===== src/rtl/change_dispenser_pkg.sv =====
// Shared constants and types for the coin-return dispenser: coin values,
// coin index encoding and FSM state encoding.
package change_dispenser_pkg;

    localparam int unsigned AMT_W_DEF     = 10;
    localparam int unsigned CENTS_NICKEL  = 5;
    localparam int unsigned CENTS_DIME    = 10;
    localparam int unsigned CENTS_QUARTER = 25;
    localparam int unsigned CENTS_DOLLAR  = 100;

    // Index order doubles as the bit position in the eject vector and emptyMask.
    typedef enum logic [1:0] {
        NICKEL  = 2'd0,
        DIME    = 2'd1,
        QUARTER = 2'd2,
        DOLLAR  = 2'd3
    } coin_e;

    typedef enum logic [2:0] {
        S_IDLE   = 3'd0,
        S_SELECT = 3'd1,
        S_PULSE  = 3'd2,
        S_GAP    = 3'd3,
        S_DONE   = 3'd4
    } state_e;

    function automatic int unsigned coin_cents(input coin_e c);
        case (c)
            NICKEL:  coin_cents = CENTS_NICKEL;
            DIME:    coin_cents = CENTS_DIME;
            QUARTER: coin_cents = CENTS_QUARTER;
            default: coin_cents = CENTS_DOLLAR;
        endcase
    endfunction

endpackage


===== src/rtl/change_dispenser_coin_timer.sv =====
// Loadable down-counter timing both the solenoid pulse and the inter-coin gap.
// o_expired is high whenever the count has reached zero.
module coin_timer #(
    parameter int CNT_W = 8
) (
    input  logic             clk,
    input  logic             rstN,
    input  logic             i_load,
    input  logic [CNT_W-1:0] i_value,
    output logic             o_expired
);

    logic [CNT_W-1:0] r_count;

    always_ff @(posedge clk or negedge rstN) begin
        if (!rstN) begin
            r_count <= '0;
        end else if (i_load) begin
            r_count <= i_value;
        end else if (r_count != '0) begin
            r_count <= r_count - 1'b1;
        end
    end

    assign o_expired = (r_count == '0);

endmodule


===== src/rtl/change_dispenser.sv =====
// Greedy change payout: one timed eject pulse per coin, largest available coin
// first, with per-denomination inventory and reporting of any unpaid remainder.
module change_dispenser
    import change_dispenser_pkg::*;
#(
    parameter int PULSE_CYCLES = 4,
    parameter int GAP_CYCLES   = 4,
    parameter int INV_INIT     = 20,
    parameter int AMT_W        = AMT_W_DEF
) (
    input  logic             clk,
    input  logic             rstN,
    input  logic             start,
    input  logic [AMT_W-1:0] amount,
    input  logic             restock,
    output logic             busy,
    output logic             done,
    output logic [AMT_W-1:0] shortfall,
    output logic             ejectDollar,
    output logic             ejectQuarter,
    output logic             ejectDime,
    output logic             ejectNickel,
    output logic [3:0]       emptyMask
);

    localparam logic [AMT_W-1:0] VAL_NICKEL  = AMT_W'(coin_cents(NICKEL));
    localparam logic [AMT_W-1:0] VAL_DIME    = AMT_W'(coin_cents(DIME));
    localparam logic [AMT_W-1:0] VAL_QUARTER = AMT_W'(coin_cents(QUARTER));
    localparam logic [AMT_W-1:0] VAL_DOLLAR  = AMT_W'(coin_cents(DOLLAR));
    localparam logic [7:0]       INV_FULL    = 8'(INV_INIT);
    localparam logic [7:0]       PULSE_LOAD  = 8'(PULSE_CYCLES - 1);
    localparam logic [7:0]       GAP_LOAD    = 8'(GAP_CYCLES - 1);

    state_e           r_state;
    logic [AMT_W-1:0] r_remaining;
    logic [AMT_W-1:0] r_shortfall;
    logic [7:0]       r_inv [0:3];
    logic [3:0]       r_eject;
    logic             r_busy;
    logic             r_done;

    logic             w_found;
    coin_e            w_coin;
    logic [AMT_W-1:0] w_value;
    logic             w_expired;
    logic             w_tmr_load;
    logic [7:0]       w_tmr_value;

    // Largest coin that both fits in the remainder and is still in stock.
    always_comb begin
        w_found = 1'b0;
        w_coin  = NICKEL;
        w_value = '0;
        if (r_inv[DOLLAR] != 8'd0 && r_remaining >= VAL_DOLLAR) begin
            w_found = 1'b1;
            w_coin  = DOLLAR;
            w_value = VAL_DOLLAR;
        end else if (r_inv[QUARTER] != 8'd0 && r_remaining >= VAL_QUARTER) begin
            w_found = 1'b1;
            w_coin  = QUARTER;
            w_value = VAL_QUARTER;
        end else if (r_inv[DIME] != 8'd0 && r_remaining >= VAL_DIME) begin
            w_found = 1'b1;
            w_coin  = DIME;
            w_value = VAL_DIME;
        end else if (r_inv[NICKEL] != 8'd0 && r_remaining >= VAL_NICKEL) begin
            w_found = 1'b1;
            w_coin  = NICKEL;
            w_value = VAL_NICKEL;
        end
    end

    assign w_tmr_load  = ((r_state == S_SELECT) && w_found) ||
                         ((r_state == S_PULSE) && w_expired);
    assign w_tmr_value = (r_state == S_SELECT) ? PULSE_LOAD : GAP_LOAD;

    coin_timer #(.CNT_W(8)) u_timer (
        .clk       (clk),
        .rstN      (rstN),
        .i_load    (w_tmr_load),
        .i_value   (w_tmr_value),
        .o_expired (w_expired)
    );

    always_ff @(posedge clk or negedge rstN) begin
        if (!rstN) begin
            r_state     <= S_IDLE;
            r_remaining <= '0;
            r_shortfall <= '0;
            r_eject     <= '0;
            r_busy      <= 1'b0;
            r_done      <= 1'b0;
            for (int i = 0; i < 4; i++) r_inv[i] <= INV_FULL;
        end else begin
            r_done <= 1'b0;
            case (r_state)
                S_IDLE: begin
                    if (restock) begin
                        for (int i = 0; i < 4; i++) r_inv[i] <= INV_FULL;
                    end
                    if (start) begin
                        r_remaining <= amount;
                        r_shortfall <= '0;
                        r_busy      <= 1'b1;
                        r_state     <= S_SELECT;
                    end
                end
                S_SELECT: begin
                    if (w_found) begin
                        r_remaining   <= r_remaining - w_value;
                        r_inv[w_coin] <= r_inv[w_coin] - 8'd1;
                        r_eject       <= 4'b0001 << w_coin;
                        r_state       <= S_PULSE;
                    end else begin
                        r_shortfall <= r_remaining;
                        r_done      <= 1'b1;
                        r_state     <= S_DONE;
                    end
                end
                S_PULSE: begin
                    if (w_expired) begin
                        r_eject <= '0;
                        r_state <= S_GAP;
                    end
                end
                S_GAP: begin
                    if (w_expired) r_state <= S_SELECT;
                end
                S_DONE: begin
                    r_busy  <= 1'b0;
                    r_state <= S_IDLE;
                end
                default: r_state <= S_IDLE;
            endcase
        end
    end

    assign busy         = r_busy;
    assign done         = r_done;
    assign shortfall    = r_shortfall;
    assign ejectDollar  = r_eject[DOLLAR];
    assign ejectQuarter = r_eject[QUARTER];
    assign ejectDime    = r_eject[DIME];
    assign ejectNickel  = r_eject[NICKEL];
    assign emptyMask    = {r_inv[DOLLAR] == 8'd0, r_inv[QUARTER] == 8'd0,
                           r_inv[DIME] == 8'd0, r_inv[NICKEL] == 8'd0};

endmodule


===== config.mk =====
export PLATFORM = asap7
export DESIGN_NAME = change_dispenser
export DESIGN_NICKNAME = d
export VERILOG_FILES = /design/src/rtl/change_dispenser_pkg.sv /design/src/rtl/change_dispenser_coin_timer.sv /design/src/rtl/change_dispenser.sv
export SDC_FILE = /design/constraint.sdc
export NUM_CORES = 1
export LEC_CHECK = 0
export BUFFER_PORTS_ARGS = -buffer_cell BUFx2_ASAP7_75t_R
export CAP_MARGIN = 25
export CORE_MARGIN = 0.75
export CORE_UTILIZATION = 61
export CORNER = BC
export CTS_BUF_LIST = BUFx16f_ASAP7_75t_R
export DETAILED_ROUTE_END_ITERATION = 10
export GPL_ROUTABILITY_DRIVEN = 1
export PLACE_DENSITY = 0.84
export SYNTH_ARGS = -nofsm -noshare
export SYNTH_HDL_FRONTEND = slang
export SYNTH_SLANG_ARGS = --single-unit
export TNS_END_PERCENT = 50

===== constraint.sdc =====
# times in ps, capacitances in fF
create_clock -name clk -period 370 [get_ports clk]
set_input_delay 55.5 -clock clk [delete_from_list [all_inputs] [get_ports clk]]
set_output_delay 55.5 -clock clk [all_outputs]
set_load 0.5 [all_outputs]

# == Yosys cells after proc, flatten, opt, wreduce, memory -nomap -nowiden ==
# Index checks and enable logic that the tools add are counted.
# totals
in_bits,14
output_inout_bits,20
ff_bits,69
elab_cells,101
# op_classes
bitwise,1
n_shift,1
reduce_logical,29
order_cmp,6
n_eq_ne,10
muxes,40
n_addsub,3
# ops
cell,count
$mux 32,2
$pmux 32 s2,1
$logic_not 8->1,5
$mux 10,4
$mux 8,5
$pmux 10 s2,2
$reduce_bool 8->1,5
$bwmux 32,1
$bmux 8 s2,1
$demux 8 s2,1
$sub 8x1->8 const B,2
$mux 3,5
$reduce_and 3->1,5
$mux 4,3
$ne 2x2->1 const B,6
$pmux 3 s4,1
$ge 10x3->1 const B,1
$ge 10x4->1 const B,1
$ge 10x5->1 const B,1
$ge 10x7->1 const B,1
$sub 10x10->10,1
$mux 1,8
$pmux 4 s2,1
$reduce_bool 2->1,4
15 further kinds,23

# == Longest topological paths before layout ==
# Gate-level depths: netlist of run 1.
# depth
depth_word,13
depth_mapped,15

# == Hierarchy ==
# Synthesis of run 1 repeated with hierarchy kept, for this count alone.
# hier_totals
cells_unflattened,424
area_unflattened_um2,62.621
# by_module_without_submodules
mod,n_inst,seq_area_each_um2,area_per_inst_um2,cells_per_inst
change_dispenser,1,23.124,55.346,380
coin_timer,1,3.033,7.275,44

# == Worst setup path before layout of run 1 ==
# Ideal clock, no wire load.
# synth_timing
path_kind,flip-flop to flip-flop
start,register r_remaining[2]
end,register r_remaining[4]
setup_ps,15.6
t_arrival_ps,336.8
path_buffers,3
path_stages_with_launch,16
path_slack_ps,17.6
t_required_ps,354.4
path_cell_list,DFFASRHQNx1 -> BUFx2 -> AND3x1 -> OAI21x1 -> NAND2x1 -> BUFx2 -> BUFx2 -> AND3x1 -> FAx1 -> INVx1 -> AND2x2 -> OA211x2 -> OR3x1 -> XNOR2x2 -> OA21x2 -> OAI22x1
# synth_via
elab_chain_cells,9
word_cells_on_any_way,21
cone_classes,add/sub (1); order compare (4); eq/ne (1); mux (10); reduce/logical (5)
# synth_lines
element,line_no,source
start: declaration,change_dispenser.sv:35,logic [AMT_W-1:0] r_remaining;
start signal: assignment,change_dispenser.sv:102,r_remaining <= amount;
start signal: assignment,change_dispenser.sv:110,r_remaining <= r_remaining - w_value;
$ge 10x3->1,change_dispenser.sv:66,end else if (r_inv[NICKEL] != 8'd0 && r_remaining >= VAL_NICKEL) begin
$logic_and 1x1->1,change_dispenser.sv:66,
$mux 3,change_dispenser.sv:66,
$mux 4,change_dispenser.sv:62,end else if (r_inv[DIME] != 8'd0 && r_remaining >= VAL_DIME) begin
$mux 5,change_dispenser.sv:58,end else if (r_inv[QUARTER] != 8'd0 && r_remaining >= VAL_QUARTER) begin
$mux 7,change_dispenser.sv:54,if (r_inv[DOLLAR] != 8'd0 && r_remaining >= VAL_DOLLAR) begin
$sub 10x10->10,change_dispenser.sv:110,
$mux 10,change_dispenser.sv:109,if (w_found) begin
$pmux 10 s2,change_dispenser.sv:96,case (r_state)
# Several ways; a longest one is shown, not always the timed one. The select of a mux whose other input is x is not followed.
# A chain may end at the register's enable or synchronous reset.

# == Worst setup path in the final report of run 1 ==
# layout_timing
start,register r_remaining[8]
end,register r_remaining[6]
# Same word-level chain as after synthesis.

==> flow_summary.ini, run 1 <==
[sta]
final-hold-violation-count = 0
final-setup-viol-count = 0
tightest_slew_ps = 188
finalClockSkew_ps = 2.87
fin_setup_tns_ps = 0
worst_slack_ps = 20.3
rsz0062_at_grt = false
finalCriticalPeriod_ps = 350
max-slew-margin-rel_pct = 41.2
drv_slew = 0
max_freq_ghz = 2.86
fin_crit_sh_pct = 94.5

[clock_network]
postCtsSetupRepairBufs = 0
clock-sinks = 69
hold_buffers = 0
tritoncts = done
clock_latency_ps = 37
root_buffer = BUFx16f
cts_resized = 0
htreeDepth = 3
numCtsBuffers = 9
path_clk_slew_ps = 8
clock_path_buffers = 2

[synth]
synth.cell_area_um2 = 63.2
ys_warn_count = 1
synthCells = 432
seq_area_frac_synth_pct = 41.4
synthDistinctLibCells = 38
ys_seq_elements = 69
synth.avg_cell_area_um2 = 0.146
async_flop_share_pct = 100
ys.flop_type = DFFASRHQNx1

[critical_path]
path_cells = AND5x2, OAI21x1, AO32x1, AND3x1, FAx1, INVx1, AND2x2, OA211x2, OR3x1, MAJx2, AO21x1, AOI211x1
cp_data_arrival_time_ps = 370
cp_max_fo = 7
slowest_delay_ps = 51
cp.required_ps = 391
regToRegSetupSlack_ps = 20
cp_slowest_cell = DFFASRHQNx1
crit_type = reg2reg
end_kind = register
cp_top_family = compound AO/OA/AOI/OAI gates
crit_buf_inv = 1
crit_path_start_kind = register

[cells_and_area]
nNetsFinal = 547
drive_above_1_share_pct = 29.1
antenna_cells = 0
areaGrowthSynthToFinish_pct = 15.8
nFillCells = 521
post-route-util_pct = 72.2
finish.instance_area_um2 = 73.2

[placement]
dpl_cell_area_um2 = 69.9
dpl.hpwl_um = 967
dp_slack_ps = 27.5
gp_congestion = 0.609
io_buffers = 33

[power_and_ir_drop]
power_uw = 1470
vdd_ir_drop_max_v = 0.00654
power_density_mw_per_mm2 = 20100
p_leak_uw = 0.0380

[detailed_routing]
drtPass1Iterations = 4
vias_per_cell = 7.69
drt-wirelength-per-cell_um = 2.12
drc_errors = 0
drt_iter0_markers = 148
dr_total_vias = 4700
ant_nets = 0
wl_um = 1300

[floorplanning]
fp.dieArea_um2 = 136
fp.coreArea_um2 = 101
dieWidth_um = 11.7
die_height_um = 11.7
rows = 37
start_util_pct = 62.3
pin_count = 34

[global_routing]
overflow = 0
grt_pass1_vias = 4216
grt_pass1_wl_um = 2110
grt_max_degree = 52
grt_usage_pct = 12.1

[outcome]
outcome = completed

[job]
maxCapViolCount = 0

[min_path]
hp-class = in2reg
power by group:
part,switching [uW],internal [uW]
clock network,127,226
logic,377,330
registers,82.0,329
total,587,886
state kept, by name (all words and copies together) (netlist names):
register         cells
r_eject              4
r_remaining         10
u_timer.r_count      8
shortfall           10
r_state              3
done                 1
busy                 1
r_inv               32
per-layer routing:
layer	share of wire (%)	GRT usage [%]	wire (um)	vias to the layer above
M6	0	0	0	0
M5	1.8	2.58	23	2
M2	35	29.5	456	2578
M1	-	-	-	1688
M4	13	3.58	173	38
M3	50	23.6	644	394
M7	0	0	0	-
cells by family (layout without fill, tap and decap cells):
logic type | count (synthesis) | after routing | share of synthesized area (%)
and+or+nand+nor | 126 | 126 | 18.9
other | 1 | 69 | 0.0692
buffers and inverters | 78 | 115 | 6.85
xor gates and xnor gates | 15 | 15 | 3.81
AOI/OAI and AO/OA | 140 | 140 | 28.3
adders and majority gates | 3 | 3 | 0.738
DFF | 69 | 69 | 41.4
worst reg2reg max path, stage by stage, from the launching register on:
cell,delay (ps)
DFFASRHQNx1,51
AND5x2,41
OAI21x1,25
AO32x1,37
AND3x1,21
FAx1,29
INVx1,14
AND2x2,17
OA211x2,21
OR3x1,27
MAJx2,25
AO21x1,17
AOI211x1,11
placed cells by master (no fill, tap or decap), types with 4 or more instances in the layout:
cell and n:
AO32x1 11, OA21x2 20, AOI21x1 6, AND2x2 26, OAI22x1 17, OA22x2 6, OR3x1 10, AND4x1 16
OA211x2 6, XOR2x2 6, BUFx16f 9, NAND3x1 5, NOR2x1 10, BUFx2 33, BUFx3 14, OR2x2 11
AOI211x1 7, NAND2x1 18, AOI22x1 6, DFFASRHQNx1 69, AO22x1 18, AO21x1 17, INVx1 52, XNOR2x2 9
OAI21x1 13, AOI221x1 4, TIEHIx1 69, AND3x1 24, INVx2 6
final cells by class:
type	instances	area (um2)	area share, %
clock buffers	9	2.89	3.94
clock inverters	7	0.423	0.577
inverters	52	2.27	3.11
multi-input cells	284	32.7	44.6
flip-flops and latches	69	26.2	35.7
well taps	74	2.16	2.95
tie cells	69	3.02	4.12
repair buffers	47	3.63	4.96
synthesized netlist by cell type, types with 11 or more instances:
cell | n | area [um2]
AND3x1 | 24 | 2.10
AND4x1 | 16 | 1.63
AO22x1 | 18 | 2.36
AND2x2 | 26 | 2.27
AO21x1 | 17 | 1.49
OAI21x1 | 13 | 1.52
DFFASRHQNx1 | 69 | 26.2
INVx1 | 52 | 2.27
AO32x1 | 11 | 1.28
OR2x2 | 11 | 0.962
NAND2x1 | 18 | 1.57
BUFx2 | 23 | 1.68
OAI22x1 | 17 | 2.48
OA21x2 | 20 | 2.04
stage by stage:
| step | instances | hold slack [ps] |
|---|---|---|
| after global routing | 611 | 32.4 |
| after global placement | 595 | 38.3 |
| after floorplan | 500 | 29.7 |
| after detailed placement | 595 | 38.4 |
| after CTS | 611 | 32.6 |
| final | 611 | 32.9 |
worst paths after layout:
path,from,end,depth (start not counted)
hold / removal,amount[4],r_remaining[4]$_DFFE_PN0P_,3
setup reg to reg,r_remaining[8]$_DFFE_PN0P_,r_remaining[6]$_DFFE_PN0P_,12
min in group asynchronous,rstN,r_inv[29]$_DFFE_PN0P_,1
max in group asynchronous,rstN,r_remaining[6]$_DFFE_PN0P_,2
setup / recovery,r_remaining[8]$_DFFE_PN0P_,r_remaining[6]$_DFFE_PN0P_,12
hold reg to reg,r_eject[0]$_DFFE_PN0P_,r_eject[0]$_DFFE_PN0P_,1
Power figures use the tool's default switching activity.
==> run 2, diff against run 1 <==
- BUFFER_PORTS_ARGS: -buffer_cell BUFx2_ASAP7_75t_R -> unset
- CORE_UTILIZATION: 61 -> 64
- DONT_BUFFER_PORTS: unset -> 1
==> run 2 against run 1 <==
- global-route usage rose by 0.52 points
- register-to-register slack barely moved
- first-iteration DRC count up 7.4%
- setup slack got worse by 1.4 ps
- largest power group unchanged
==> flow_summary.ini, run 2 (same netlist as run 1, synthesis figures left out) <==
[critical_path]
cp_slowest_cell = DFFASRHQNx1
path_cells = AND5x2, AO32x1, AO32x1, AND3x1, FAx1, INVx1, AND2x2, OA211x2, OR3x1, XNOR2x2, OA21x2, OAI22x1
cp.required_ps = 390
crit_path_start_kind = register
crit_top_cell = AO32x1
slowest_delay_ps = 51
crit_buf_inv = 1
crit_type = reg2reg
cp_top_family = compound AO/OA/AOI/OAI gates
cp_data_arrival_time_ps = 371
end_kind = register
cp_max_fo = 6

[cells_and_area]
finalNonFillerCells = 577
largest_reg_flops = 32
drive_above_1_share_pct = 24.6
areaGrowthSynthToFinish_pct = 12.2
nNetsFinal = 515
antenna_cells = 0
regMostFlops = r_inv
final_cell_mix = DFFASRHQNx1, TIEHIx1, INVx1

[clock_network]
root_buffer = BUFx16f
clock_path_buffers = 2
path_clk_slew_ps = 9
clock_latency_ps = 37
clock-sinks = 69
tritoncts = done
postCtsSetupRepairBufs = 0
htreeDepth = 3
numCtsBuffers = 9

[sta]
final-setup-viol-count = 0
fin_setup_tns_ps = 0
tightest_slew_ps = 120
max-slew-margin-rel_pct = 62.5
drv_slew = 0
finalCriticalPeriod_ps = 351
max_freq_ghz = 2.85
fin_crit_sh_pct = 94.9
rsz0062_at_grt = false
final-hold-violation-count = 0
finalClockSkew_ps = 3.23

[global_routing]
overflow = 0
grt_pass1_wl_um = 2160
grt_max_degree = 70
grt_usage_pct = 12.6
grt_pass1_vias = 4216

[detailed_routing]
drt-wirelength-per-cell_um = 2.31
dr_wl_m3_um = 679
ant_nets = 0
drc_errors = 0
wl_um = 1330
dr_wl_m4_um = 193
vias_per_cell = 8.14
drt_iter0_markers = 159
drtPass1Iterations = 4
wl_m2_um = 433
dr_total_vias = 4697

[power_and_ir_drop]
vdd_ir_drop_max_v = 0.00645
p_leak_uw = 0.0363
power_density_mw_per_mm2 = 20800

[floorplanning]
fp.dieArea_um2 = 131
dieWidth_um = 11.4
start_util_pct = 65.8
rows = 36
fp.coreArea_um2 = 96.1
die_height_um = 11.4
pin_count = 34

[placement]
place_inst = 560
dpl.hpwl_um = 970
io_buffers = 0
gp_congestion = 0.599

[min_path]
hp-class = in2async

[outcome]
outcome = completed

[job]
maxCapViolCount = 0
-- run 2: worst paths after layout --
check	depth (start not counted)	startpoint	slack (ps)	endpoint
min in group clk	2	amount[4]	21	r_remaining[4]$_DFFE_PN0P_
min reg2reg	1	r_eject[0]$_DFFE_PN0P_	39	r_eject[0]$_DFFE_PN0P_
min	0	rstN	6	r_inv[26]$_DFFE_PN1P_
max in group asynchronous	0	rstN	306	r_inv[12]$_DFFE_PN1P_
max	12	r_remaining[8]$_DFFE_PN0P_	19	r_remaining[4]$_DFFE_PN0P_
max reg2reg	12	r_remaining[8]$_DFFE_PN0P_	19	r_remaining[4]$_DFFE_PN0P_
-- run 2: timing repair --
item / 4_1_cts / 5_1_grt
endpoints found under the hold margin: 0 / 3
resized for setup: 0 / 0
hold buffers: 0 / 1
-- run 2: cell type report --
| type | count | area, um2 |
|---|---|---|
| inverters | 52 | 2.27 |
| tie cells | 69 | 3.02 |
| clock buffers | 9 | 2.89 |
| clock inverters | 7 | 0.510 |
| well taps | 72 | 2.10 |
| multi-input cells | 284 | 32.7 |
| repair buffers | 15 | 1.30 |
| flip-flops and latches | 69 | 26.2 |
| fillers | 470 | 25.1 |
-- run 2: per-layer routing --
metal / global-route usage (%) / up-vias / share of wire [%]
M6: 0 / 0 / 0
M2: 29.9 / 2585 / 32
M3: 25.8 / 452 / 51
M4: 2.65 / 36 / 14
M5: 3.15 / 0 / 2.0
M7: 0 / - / 0
M1: - / 1624 / -
-- run 2: report_power, final --
| part | internal [uW] | leakage [uW] | switching (uW) |
|---|---|---|---|
| sequential | 329 | 0.00755 | 81.5 |
| clock | 229 | 0.00328 | 134 |
| combinational | 324 | 0.0255 | 376 |
-- run 2: through the flow --
step / utilization [%] / area [um2] / total power [uW] / setup WS, ps / hold slack, ps
6_report: 73.8 / 70.9 / 1470 / 19.0 / 5.89
5_1_grt: 73.8 / 70.9 / 1510 / 12.0 / 3.17
4_1_cts: 73.8 / 70.8 / 1460 / 22.3 / 0.240
3_5_place_dp: 70.2 / 67.4 / 1100 / 27.5 / 38.8
3_3_place_gp: 70.2 / 67.4 / 1090 / 35.0 / 38.4
2_1_floorplan: - / 66.2 / 1030 / 17.6 / 29.7
==> run 3, diff against run 2 <==
- CORE_ASPECT_RATIO: unset -> 1.1
- CORE_UTILIZATION: 64 -> 31
- PLACE_DENSITY: 0.84 -> unset
==> run 3 against run 2 <==
- routed wire length grew 7.4%
- clock power grew 3%
- global-route usage shrank 5.4 points
- die area grew 90%
- fmax shrank 0.75%
- combinational power shrank 2%
- sequential power grew 2%
- flip-flop and latch count is the same
- cell count grew 6.4%
- critical endpoint is now r_remaining[6]$_DFFE_PN0P_
- largest cell class unchanged
- largest power group unchanged
==> flow_summary.ini, run 3 (same netlist as run 1, synthesis figures left out) <==
[critical_path]
crit_type = reg2reg
crit_path_start_kind = register
cp_data_arrival_time_ps = 375
cp.required_ps = 392
cp_max_fo = 11
end_kind = register

[detailed_routing]
wl_m2_um = 544
drtPass1Iterations = 4
vias_per_cell = 7.42
drc_errors = 0
dr_wl_m3_um = 727
wl_um = 1430
dr_wl_m4_um = 114
dr_total_vias = 4557
drt-wirelength-per-cell_um = 2.33
drt_iter0_markers = 146
ant_nets = 0

[clock_network]
clock_latency_ps = 39
numCtsBuffers = 9
root_buffer = BUFx16f
clock-sinks = 69
hold_buffers = 0
postCtsSetupRepairBufs = 0
tritoncts = done
path_clk_slew_ps = 9
htreeDepth = 3
cts_resized = 0
clock_path_buffers = 2

[global_routing]
grt_usage_pct = 7.21
grt_pass1_vias = 4140
grt_pass1_wl_um = 2220
grt_max_degree = 70
overflow = 0

[cells_and_area]
areaGrowthSynthToFinish_pct = 14.0
nNetsFinal = 514
antenna_cells = 0
final_cell_mix = DFFASRHQNx1, TIEHIx1, INVx1
nFillCells = 912
multi_input_area_um2 = 32.7
finalNonFillerCells = 614
largest_reg_flops = 32
regMostFlops = r_inv
seq_area_um2 = 26.2
drive_above_1_share_pct = 24.4
finish.instance_area_um2 = 72.0

[sta]
finalCriticalPeriod_ps = 354
max_freq_ghz = 2.83
fin_crit_sh_pct = 95.6
fin_setup_tns_ps = 0
tightest_slew_ps = 75.7
final-setup-viol-count = 0
max-slew-margin-rel_pct = 76.3
final-hold-violation-count = 0
drv_slew = 0
rsz0062_at_grt = false
worst_slack_ps = 16.3
finalClockSkew_ps = 3.84

[outcome]
outcome = completed

[placement]
dpl.hpwl_um = 1080
dp_slack_ps = 24.2
dpl_cell_area_um2 = 68.5
gp_congestion = 0.571
place_inst = 597
io_buffers = 0

[power_and_ir_drop]
p_leak_uw = 0.0364
vdd_ir_drop_max_v = 0.00499
power_uw = 1480
power_density_mw_per_mm2 = 20500

[min_path]
hp-class = in2async

[floorplanning]
pin_count = 34
die_height_um = 16.5
rows = 55
start_util_pct = 31.3
dieWidth_um = 15.1
fp.coreArea_um2 = 202
fp.dieArea_um2 = 249

[job]
maxCapViolCount = 0
==> run 3: cell types whose count changed in the layout (fill, tap and decap cells not counted) <==
| cell | delta |
|---|---|
| INVx2 | -3 |
| INVx5 | +2 |
| BUFx3 | -1 |
| INVx3 | +1 |
==> run 3: path summary, 6_finish.rpt <==
path | from | endpoint | slack, ps | depth (start not counted)
min in group clk | amount[4] | r_remaining[4]$_DFFE_PN0P_ | 17 | 2
max in group asynchronous | rstN | r_inv[2]$_DFFE_PN1P_ | 328 | 0
worst min-delay path | rstN | shortfall[2]$_DFFE_PN0P_ | 3 | 0
worst min register to register | r_eject[1]$_DFFE_PN0P_ | r_eject[1]$_DFFE_PN0P_ | 39 | 1
worst max-delay path | r_remaining[2]$_DFFE_PN0P_ | r_remaining[6]$_DFFE_PN0P_ | 16 | 12
worst max register to register | r_remaining[2]$_DFFE_PN0P_ | r_remaining[6]$_DFFE_PN0P_ | 16 | 12
==> run 3: routing by layer <==
metal	track usage (%)	vias to the layer above	part of all wire, %
M2	16.0	2622	38
M1	-	1622	-
M4	1.76	37	8.0
M7	0	-	0
M5	2.32	2	3.1
M6	0	0	0
M3	15.0	274	51
==> run 3: layout make-up <==
class | instances | area share (%)
multi-input cells | 284 | 45.4
flip-flops and latches | 69 | 36.3
well taps | 110 | 4.45
tie cells | 69 | 4.19
clock buffers | 9 | 4.01
inverters | 52 | 3.16
repair buffers | 14 | 1.68
clock inverters | 7 | 0.850
==> run 3: critical path, stage by stage, from the launching register on <==
cell         delay [ps]
DFFASRHQNx1          63
AO21x1               27
AO32x1               30
AO32x1               30
AND3x1               21
FAx1                 30
INVx1                15
AND2x2               17
OA211x2              21
OR3x1                27
MAJx2                24
AO21x1               16
AOI211x1             10
==> run 3: report_power, final <==
part | switching, uW | internal [uW] | leakage (uW)
Sequential | 88.0 | 329 | 0.00755
Clock | 143 | 232 | 0.00339
Combinational | 366 | 322 | 0.0254
==> run 3: through the flow <==
stage,utilization [%],hold slack (ps)
floorplan,-,29.7
global placement,33.9,38.6
detailed placement,33.9,38.7
CTS,35.6,1.94
global route,35.6,1.33
finish,35.6,2.88
